==> src/rtl/counter_bank_if.sv <==
// Control/status bundle for counter_bank: the master drives the count controls,
// the slave (the counter bank) returns counter values and terminal-count flags.
interface counter_bank_if #(
  parameter int NCH   = 2,
  parameter int WIDTH = 4
);
  logic                 enable;
  logic [NCH-1:0]       ch_en;
  logic [NCH-1:0]       dir;
  logic [NCH-1:0]       load;
  logic [NCH*WIDTH-1:0] load_val;
  logic [NCH*WIDTH-1:0] out;
  logic [NCH-1:0]       tc;
  logic [NCH-1:0]       msb;

  modport master (
    output enable, ch_en, dir, load, load_val,
    input  out, tc, msb
  );

  modport slave (
    input  enable, ch_en, dir, load, load_val,
    output out, tc, msb
  );
endinterface

==> src/rtl/counter_bank.sv <==
// Bank of NCH up/down counters with per-channel load, wrap or saturate at the
// terminal value, registered terminal-count pulses and optional carry cascading.
module counter_bank #(
  parameter int NCH      = 2,
  parameter int WIDTH    = 4,
  parameter int SATURATE = 0,
  parameter int CASCADE  = 0
) (
`ifdef USE_POWER_PINS
  inout wire            vccd1,
  inout wire            vssd1,
`endif
  input  logic          clk,
  input  logic          reset,
  counter_bank_if.slave bus
);

  logic [WIDTH-1:0]     cnt_q [NCH];
  logic [WIDTH-1:0]     cnt_d [NCH];
  logic [NCH-1:0]       tc_q;
  logic [NCH-1:0]       tc_d;
  logic [NCH-1:0]       at_term;
  logic [NCH-1:0]       step;
  logic [NCH-1:0]       carry;
  logic [NCH*WIDTH-1:0] out_flat;
  logic [NCH-1:0]       msb_flat;

  // The carry ripples from channel 0 upward within one cycle; a load on a
  // channel kills its carry so higher channels do not step that cycle.
  always_comb begin : next_state
    logic ripple;
    ripple = 1'b1;
    for (int i = 0; i < NCH; i++) begin
      at_term[i] = bus.dir[i] ? (cnt_q[i] == {WIDTH{1'b1}}) : (cnt_q[i] == '0);
      step[i]    = bus.enable & bus.ch_en[i] & ((CASCADE == 0) | ripple);
      carry[i]   = step[i] & at_term[i] & ~bus.load[i];
      ripple     = carry[i];
      tc_d[i]    = carry[i];
      cnt_d[i]   = cnt_q[i];
      if (bus.load[i]) begin
        cnt_d[i] = bus.load_val[i*WIDTH +: WIDTH];
      end else if (step[i] && !(at_term[i] && (SATURATE != 0))) begin
        cnt_d[i] = bus.dir[i] ? cnt_q[i] + WIDTH'(1) : cnt_q[i] - WIDTH'(1);
      end
    end
  end

  always_ff @(posedge clk) begin
    if (reset) begin
      for (int i = 0; i < NCH; i++) begin
        cnt_q[i] <= '0;
      end
      tc_q <= '0;
    end else begin
      for (int i = 0; i < NCH; i++) begin
        cnt_q[i] <= cnt_d[i];
      end
      tc_q <= tc_d;
    end
  end

  always_comb begin
    out_flat = '0;
    msb_flat = '0;
    for (int i = 0; i < NCH; i++) begin
      out_flat[i*WIDTH +: WIDTH] = cnt_q[i];
      msb_flat[i]                = cnt_q[i][WIDTH-1];
    end
  end

  assign bus.out = out_flat;
  assign bus.msb = msb_flat;
  assign bus.tc  = tc_q;

endmodule
==> src/flat_wrapper.sv <==
// flat-port wrapper written by rule: the top's interface ports become plain ports
module counter_bank_flat 
#(
  parameter int NCH      = 2,
  parameter int WIDTH    = 4,
  parameter int SATURATE = 0,
  parameter int CASCADE  = 0
)
  (clk, reset, bus_enable, bus_ch_en, bus_dir, bus_load, bus_load_val, bus_out, bus_tc, bus_msb);
  counter_bank_if #(.NCH(NCH), .WIDTH(WIDTH)) bus_i ();
  input  logic clk;
  input  logic reset;
  input wire logic [$bits(bus_i.enable)-1:0] bus_enable;
  input wire logic [$bits(bus_i.ch_en)-1:0] bus_ch_en;
  input wire logic [$bits(bus_i.dir)-1:0] bus_dir;
  input wire logic [$bits(bus_i.load)-1:0] bus_load;
  input wire logic [$bits(bus_i.load_val)-1:0] bus_load_val;
  output wire logic [$bits(bus_i.out)-1:0] bus_out;
  output wire logic [$bits(bus_i.tc)-1:0] bus_tc;
  output wire logic [$bits(bus_i.msb)-1:0] bus_msb;
  assign bus_i.enable = bus_enable;
  assign bus_i.ch_en = bus_ch_en;
  assign bus_i.dir = bus_dir;
  assign bus_i.load = bus_load;
  assign bus_i.load_val = bus_load_val;
  assign bus_out = bus_i.out;
  assign bus_tc = bus_i.tc;
  assign bus_msb = bus_i.msb;
  counter_bank #(.NCH(NCH), .WIDTH(WIDTH), .SATURATE(SATURATE), .CASCADE(CASCADE)) u_core (.clk(clk), .reset(reset), .bus(bus_i));
endmodule
==> config.mk <==
export PLATFORM = asap7
export DESIGN_NAME = counter_bank_flat
export DESIGN_NICKNAME = d
export VERILOG_FILES = /design/src/rtl/counter_bank_if.sv /design/src/rtl/counter_bank.sv /design/src/flat_wrapper.sv
export SDC_FILE = /design/constraint.sdc
export NUM_CORES = 1
export LEC_CHECK = 0
export ABC_CLOCK_PERIOD_IN_PS = 510
export BUFFER_PORTS_ARGS = -buffer_cell BUFx4_ASAP7_75t_R
export CAP_MARGIN = 20
export CORE_MARGIN = 2
export CORE_UTILIZATION = 53
export CORNER = BC
export DETAILED_ROUTE_END_ITERATION = 7
export MAX_ROUTING_LAYER = M5
export PLACE_DENSITY = 0.85
export SKIP_LAST_GASP = 1
export SLEW_MARGIN = 40
export SYNTH_ARGS = -nofsm -noshare
export SYNTH_HDL_FRONTEND = slang
export SYNTH_SLANG_ARGS = --single-unit
==> constraint.sdc <==
# times in ps, capacitances in fF
create_clock -name clk -period 510 [get_ports clk]
set_clock_uncertainty 5 [all_clocks]
set_input_delay 76.5 -clock clk [delete_from_list [all_inputs] [get_ports clk]]
set_output_delay 76.5 -clock clk [all_outputs]
set_load 5 [all_outputs]
==> metrics.txt, run 1 <==
hold path depth=3; cell taking the most area after synthesis=DFFHQNx1; syn avg cell area=approximately 0.12 um2; synth top area cells=DFFHQNx1 30%, AO21x1 7.1%, OA211x2 5.9%; Hold Startpoint=u_core.cnt_q[0][3]$_SDFFE_PP0P_; FFs w/ async S/R, synth=0%; layout cell share with drive strength beyond 1=54.9%; vias=about 840; max cap viols=0; crit path from=u_core.cnt_q[0][5]$_SDFFE_PP0P_; DR DRC count=0; CP bufs+invs=2; vias in the first global route=between 800 and 900; final setup fails=0; Worst-path clk slew=16 ps; critical-path cell list=INVx1 > BUFx4; Worst-Margin Slew=46.9 ps; Clock Tree Buf Depth=2; Slew HR=85.3%; Nets=133; root buffer cell=BUFx2; CP max stage cell=DFFHQNx1; Peak Freq=4770 MHz; WL final=226 um; Post-CTS Hold Buffers=0; Die Height=around 8.3 um; area grow syn2layout=39.7%; Tcrit/Tclk final=41.1%; RR Startpoint=u_core.cnt_q[0][5]$_SDFFE_PP0P_; TritonCTS clock tree=done; Port Buffers=28; Post-CTS Setup Bufs=0; Top Ports=29; clk sink count=10; gp weighted congestion=0.550; total CTS buffers=3; Syn Nets=102; hold crit path type=flop to flop; # resized after CTS=0; number of routed nets with antenna violations=0; Synth warnings=1; TritonRoute pass-1 iters=2; Starting Density=57.9%; Max IR drop VDD=~0.0022 V; Worst Path Arrival=128 ps; min Tclk post-route=210 ps; Cell variety after synth=24; delay-heaviest family, CP=flip-flops; worst reg2reg path depth=6; Fin. Hold Viols=0; initial detailed-routing violation count=32; Max H-tree Level=1; GRT Residual Overflow=0; Startpoint Class=flop; final total power=92.2 uW; register area share after synthesis=just under 30%; largest net degree at the start of global routing=10; CP max FO=6; dpl hpwl=195 um; Slew Viols, Final=0; chip width=about 8.3 um; max incr delay on CP=51 ps; global-route wire length before repair=380 um; Syn Std Cell Area=9.87 um2; row cnt=15; CORE AREA=17.1 um2; Die ar.=69.1 um2; antenna fix cells=0; #FFs+latches synth=10; main flop type after synthesis=DFFHQNx1; setup_tns=0 ps; Total Routing Usage GR=5.58%; RSZ-0062 raised after global routing=false; critical path class=flop to primary output; area share of the largest cell type after synthesis=29.5%; Clock Latency Late Sink=30 ps; Post-Syn Instances=83; P_leak=between 0.008 and 0.009 uW; flop2flop setup slack=326 ps; FF-to-FF End=u_core.cnt_q[0][6]$_SDFFE_PP0P_; via/cell ratio=5.85; DR WL/cell=about 1.6 um; nature of the critical path endpoint=primary output; WHS Endpoint=u_core.bus.tc[0]$_SDFF_PP0_; status=complete, no violations; power density cells=about 6700 nW/um2; Crit path required time=around 430 ps
-- placed cells by master, fill, tap and decap left out --
master	n
AND2x2	6
AND4x1	2
AND5x1	1
AO21x1	8
AO21x2	1
BUFx2	3
BUFx4	28
BUFx4f	1
DFFHQNx1	10
FAx1	2
INVx1	13
INVx2	4
INVx3	1
INVx4	1
NAND2x1	3
NAND2x2	1
OA211x2	5
OA21x2	5
OAI21x1	3
OR2x2	2
OR3x1	2
OR4x1	3
OR5x1	1
XNOR2x1	3
XNOR2x2	3
XOR2x2	1
-- per-stage QoR --
step | area [um2] | hold slack, ps | utilization (%) | cells | setup slack, ps
after floorplan | 9.87 | 59.9 | - | 83 | 309
after global placement | 13.5 | 56.9 | 78.9 | 139 | 289
after detailed placement | 13.5 | 58.8 | 78.9 | 139 | 287
after CTS | 13.8 | 59.0 | 80.9 | 143 | 301
after global routing | 13.8 | 60.2 | 80.9 | 143 | 296
final | 13.8 | 59.3 | 80.9 | 143 | 300
-- state kept, by name, summed over array words and instances, names as in the netlist --
register / count
u_core.bus.tc: 2
u_core.cnt_q: 8
-- synth_stat cells (3+ instances only) --
master,n
OA211x2,5
OR4x1,3
NAND2x1,3
OAI21x1,3
OA21x2,5
AO21x1,8
INVx2,4
XNOR2x1,3
XNOR2x2,3
AND2x2,6
DFFHQNx1,10
INVx1,13
-- kinds of logic after synthesis --
logic type	Yosys count	share of synthesized area, %
AND/OR/NAND/NOR	21	20.5
adder cells (fa/ha/maj)	2	4.14
buffers and inverters	21	11.2
AO/OA/AOI/OAI	22	22.7
flip-flops	10	29.5
XOR/XNOR	7	11.8
-- worst reg2reg max path: stages, from the launching register on --
cell and delay, ps:
DFFHQNx1 50, INVx1 21, FAx1 24, XNOR2x1 23, OR3x1 22, AO21x1 14
OA211x2 26
-- worst max path at each step --
stage | end | slack [ps] | cells past startpoint
after floorplan | u_core.cnt_q[0][6]$_SDFFE_PP0P_ | 309 | 6
after global placement | u_core.cnt_q[0][2]$_SDFFE_PP0P_ | 289 | 7
after detailed placement | u_core.cnt_q[0][2]$_SDFFE_PP0P_ | 287 | 7
after CTS | bus_out[5] | 301 | 2
after global routing | bus_out[5] | 296 | 2
final | bus_out[5] | 300 | 2
-- report_power, final --
group	leakage [uW]	internal, uW	switching, uW	total (uW)
clock	0.000217	12.6	11.3	23.9
combinational	0.00700	18.8	15.3	34.1
sequential	0.00161	31.7	2.60	34.3
total	0.00883	63.0	29.2	92.2
-- layer usage --
layer / vias up / wire [um] / GRT usage (%)
M7: - / 0 / -
M2: 431 / 86 / 9.38
M5: 0 / 19 / 2.31
M1: 324 / - / -
M6: 0 / 0 / -
M3: 64 / 95 / 7.43
M4: 18 / 24 / 1.98
-- layout make-up --
type / count / area (um2)
Multi-Input combinational cell: 52 / 5.85
Fill cell: 92 / 3.27
Sequential cell: 10 / 2.92
Timing Repair Buffer: 28 / 2.86
Inverter: 19 / 0.962
Tap cell: 30 / 0.875
Clock buffer: 4 / 0.335
Power figures use the tool's default switching activity.
==> run 2: changes to the inputs <==
ABC_CLOCK_PERIOD_IN_PS = 180   (was 510)
CORE_UTILIZATION = 44   (was 53)
PLACE_DENSITY = 0.76   (was 0.85)
clock period = 180 ps   (was 510 ps; I/O delays follow)
==> metrics.txt, run 2 (synthesized netlist as in run 1, its figures left out) <==
P_int=~180 uW; critical-path cell list=INVx2 > FAx1 > XNOR2x2 > OR3x1 > AO21x1 > OA211x2; critical path class=flop to flop; # resized after CTS=0; hold crit path type=primary input to flop; Startpoint Class=flop; Clock Tree Buf Depth=2; total CTS buffers=3; status=complete, no violations; Slew Viols, Final=0; CP bufs+invs=1; Net Switching=around 85 uW; Fill cells=120; max reg flops=8; Die Height=8.74 um; Crit path required time=205 ps; max incr delay on CP=between 40 and 50 ps; min Tclk post-route=about 170 ps; nature of the critical path endpoint=flop; P_leak=0.00944 uW; via/cell ratio=between 5 and 6; Final Instance Area=14.4 um2; Top Ports=29; Biggest register=u_core.cnt_q; most common cell after layout, fill and taps aside=BUFx4; power density cells=18600 nW/um2; global-route wire length before repair=399 um; Max H-tree Level=1; chip width=around 8.7 um; Max IR drop VDD=0.00637 V; Post-CTS Setup Bufs=0; Gate power share=38.8%; root buffer cell=BUFx2; vias in the first global route=between 800 and 900; Starting Density=about 50%; Seq pwr share=35.8%; Finished Core Util=between 70 and 80%; TritonCTS clock tree=done; clk sink count=10; CP max FO=3; Worst-path clk slew=16 ps; Nets=approximately 140; Clock Latency Late Sink=29 ps; Port Buffers=28; Storage cell area=2.93 um2; Die ar.=76.3 um2; CORE AREA=20.1 um2; CP max stage cell=DFFHQNx1; TritonRoute pass-1 iters=2; Slew HR=between 80 and 90%; hold_ws=10.8 ps; layout cell share with drive strength beyond 1=between 50% and 60%; final setup fails=0; DP Area=14.1 um2; initial detailed-routing violation count=22; gp weighted congestion=between 0.5 and 0.6; antenna fix cells=0; Fin. Hold Viols=0; RSZ-0062 raised after global routing=false; Total Routing Usage GR=5.36%; area grow syn2layout=46.2%; WL final=approximately 250 um; vias=847; number of routed nets with antenna violations=0; final total power=around 270 uW; largest net degree at the start of global routing=10; row cnt=16; Worst-Margin Slew=45.9 ps; DR DRC count=0; switching part of the total=31.8%; commonest non-fill, non-tap cells in the layout=28 x BUFx4, 11 x INVx1, 9 x DFFHQNx1; DR WL/cell=1.64 um; area of the multi-input gates=5.85 um2; Peak Freq=5900 MHz; delay-heaviest family, CP=flip-flops; GRT Residual Overflow=0; Post-CTS Hold Buffers=0; Tcrit/Tclk final=94.1%; dpl hpwl=215 um; max cap viols=0; Clk pwr share=25.3%; Worst Path Arrival=194 ps
## run 2: changes by cell type in the layout (fill, tap and decap cells not counted)
cell | before | now
INVx1 | 13 | 11
DFFHQNx2 | 0 | 1
BUFx3 | 0 | 6
INVx3 | 1 | 2
INVx2 | 4 | 5
DFFHQNx1 | 10 | 9
## run 2: power groups by stage
stage	Clock [uW]	Sequential, uW	Combinational, uW
floorplan	0	99.4	66.8
detailed placement	0	98.8	104
finish	68.0	96.2	104
global placement	0	98.7	103
global route	70.7	96.5	108
CTS	68.5	96.2	105
## run 2: per-stage QoR
stage               TNS, ps  std cells  setup slack [ps]
floorplan             -6.83         83             -3.63
global placement          0        147              5.83
detailed placement        0        147              1.22
CTS                       0        151              11.2
global route              0        151              8.71
finish                    0        151              10.6
## run 2: worst reg2reg max path: cells and delay by family (launching register included)
kind	cells	stage delay (ps)
flip-flops	1	43
AO/OA/AOI/OAI	2	40
XOR/XNOR	1	30
AND/OR/NAND/NOR	1	21
adder cells (fa/ha/maj)	1	20
buffers and inverters	1	11
## run 2: final timing paths
path | start | depth (start not counted) | slack (ps) | end
setup / recovery | u_core.cnt_q[0][1]$_SDFFE_PP0P_ | 6 | 11 | u_core.cnt_q[0][2]$_SDFFE_PP0P_
setup reg to reg | u_core.cnt_q[0][1]$_SDFFE_PP0P_ | 6 | 11 | u_core.cnt_q[0][2]$_SDFFE_PP0P_
hold reg to reg | u_core.cnt_q[0][3]$_SDFFE_PP0P_ | 3 | 56 | u_core.bus.tc[0]$_SDFF_PP0_
hold / removal | reset | 3 | 11 | u_core.bus.tc[1]$_SDFF_PP0_
## run 2: final cells by class
| cell class | count | share of cell area [%] |
|---|---|---|
| sequential | 10 | 20.3 |
| inverter | 19 | 6.97 |
| tap | 32 | 6.46 |
| multi-input combinational | 52 | 40.5 |
| timing repair buffer | 34 | 23.4 |
| clock buffer | 4 | 2.32 |
## run 2: routing by layer
layer / vias up / track usage [%] / routed length (um)
M3: 54 / 7.95 / 114
M5: 0 / 3.21 / 24
M1: 334 / - / -
M2: 442 / 7.42 / 81
M6: 0 / - / 0
M4: 17 / 1.69 / 28
M7: - / - / 0
==> run 3: changes to the inputs <==
CORE_ASPECT_RATIO = 1.25   (was default)
==> metrics.txt, run 3 (synthesized netlist as in run 1, its figures left out) <==
total CTS buffers=3; gp weighted congestion=0.577; WHS Endpoint=u_core.bus.tc[1]$_SDFF_PP0_; flop2flop setup slack=approximately 12 ps; Clock Latency Late Sink=29 ps; max incr delay on CP=47 ps; Seq pwr share=approximately 38%; CP max FO=2; placed instance count=152; Total Routing Usage GR=4.75%; Net Switching=80.5 uW; initial detailed-routing violation count=5; power density cells=17700 nW/um2; Fin. Hold Viols=0; hold crit path type=primary input to flop; grt peak-use layer=M2; worst reg2reg path depth=6; Clk pwr share=22.6%; chip width=8.24 um; largest net degree at the start of global routing=10; Hold Startpoint=reset; commonest non-fill, non-tap cells in the layout=28 x BUFx4, 11 x INVx1, 9 x DFFHQNx1; M4 usage=between 2 and 2.5%; Clock Tree Buf Depth=2; clk sink count=10; FF-to-FF End=u_core.cnt_q[0][6]$_SDFFE_PP0P_; M2 Usage GRT=under 10%; status=complete, no violations; M3 Use GR=6.45%; TritonRoute pass-1 iters=2; Die ar.=about 77 um2; P_leak=slightly above 0.009 uW; RSZ-0062 raised after global routing=false; min Tclk post-route=168 ps; GRT Residual Overflow=0; RR Startpoint=u_core.cnt_q[0][5]$_SDFFE_PP0P_; Peak Freq=5950 MHz; Tcrit/Tclk final=about 93%; Port Buffers=28; DR WL/cell=1.45 um; hold path depth=3; vias in the first global route=790; Top Ports=29; Worst Path Arrival=around 190 ps; Biggest register=u_core.cnt_q; area of the multi-input gates=5.85 um2; switching part of the total=31.4%; row cnt=19; global-route wire length before repair=about 360 um; most common cell after layout, fill and taps aside=BUFx4; Post-CTS Hold Buffers=0; Starting Density=46.3%; P_int=176 uW; WL final=~230 um; # resized after CTS=0; Post-CTS Setup Bufs=0; antenna fix cells=0; critical-path cell list=INVx3 > FAx1 > XNOR2x1 > OR3x1 > AO21x1 > OA211x2; nature of the critical path endpoint=flop; delay-heaviest family, CP=flip-flops; number of routed nets with antenna violations=0; CORE AREA=approximately 21 um2; Nets=~140; max reg flops=8; layout cell share with drive strength beyond 1=59.3%; Gate power share=39.9%; Slew Viols, Final=0; Storage cell area=2.93 um2; max cap viols=0; setup ws final=11.8 ps; TritonCTS clock tree=done; pre-CTS setup slack=3.92 ps; Max IR drop VDD=0.00602 V; Crit path required time=202 ps; Slew HR=between 80% and 90%; DR DRC count=0; hold_ws=12.5 ps; CP bufs+invs=1; dpl hpwl=roughly 200 um; root buffer cell=BUFx2; CP max stage cell=DFFHQNx2; Die Height=9.30 um; Fill cells=~130; Worst-Margin Slew=49.1 ps; final setup fails=0; Post-Layout Cell Count=156; area grow syn2layout=46.7%; Worst-path clk slew=15 ps; critical path class=flop to flop; Max H-tree Level=1; via/cell ratio=5.06; Startpoint Class=flop; vias=790
run 3: layer usage:
layer	vias up	share of wire (%)	wire, um
M3	47	43	97
M6	0	0	0
M2	402	35	79
M1	333	-	-
M4	8	15	35
M7	-	0	0
M5	0	6.2	14
run 3: area by class of cell:
type	instances	area share, %
multi-input cells	52	40.4
repair buffers	33	22.8
flip-flops and latches	10	20.2
clock buffers	4	2.01
well taps	38	7.65
inverters	19	6.95
run 3: worst max path at each step:
| stage | startpoint | end | depth (start not counted) |
|---|---|---|---|
| after floorplan | u_core.cnt_q[0][1]$_SDFFE_PP0P_ | u_core.cnt_q[0][2]$_SDFFE_PP0P_ | 6 |
| after global placement | bus_dir[0] | u_core.cnt_q[0][2]$_SDFFE_PP0P_ | 7 |
| after detailed placement | bus_dir[0] | u_core.cnt_q[0][2]$_SDFFE_PP0P_ | 7 |
| after CTS | u_core.cnt_q[0][5]$_SDFFE_PP0P_ | u_core.cnt_q[0][6]$_SDFFE_PP0P_ | 6 |
| after global routing | u_core.cnt_q[0][5]$_SDFFE_PP0P_ | u_core.cnt_q[0][6]$_SDFFE_PP0P_ | 6 |
| final | u_core.cnt_q[0][5]$_SDFFE_PP0P_ | u_core.cnt_q[0][6]$_SDFFE_PP0P_ | 6 |
run 3: per-stage QoR:
| step | util [%] | area [um2] | setup TNS (ps) | power [uW] |
|---|---|---|---|---|
| CTS | 67.9 | 14.5 | 0 | 258 |
| detailed placement | 66.5 | 14.2 | 0 | 202 |
| global route | 67.9 | 14.5 | 0 | 264 |
| floorplan | - | 9.93 | -6.83 | 166 |
| finish | 67.9 | 14.5 | 0 | 257 |
| global placement | 66.5 | 14.2 | 0 | 201 |
run 3: worst register-to-register path, stage by stage (launching register included):
cell and delay (ps):
DFFHQNx2 47, INVx3 10, FAx1 19, XNOR2x1 22, OR3x1 22, AO21x1 14, OA211x2 26
run 3: power groups by stage:
stage / Combinational, uW / Sequential [uW] / Clock, uW
2_1_floorplan: 66.8 / 99.4 / 0
3_3_place_gp: 102 / 98.7 / 0
3_5_place_dp: 103 / 98.8 / 0
4_1_cts: 103 / 96.3 / 58.4
5_1_grt: 106 / 96.6 / 60.6
6_report: 103 / 96.2 / 58.0
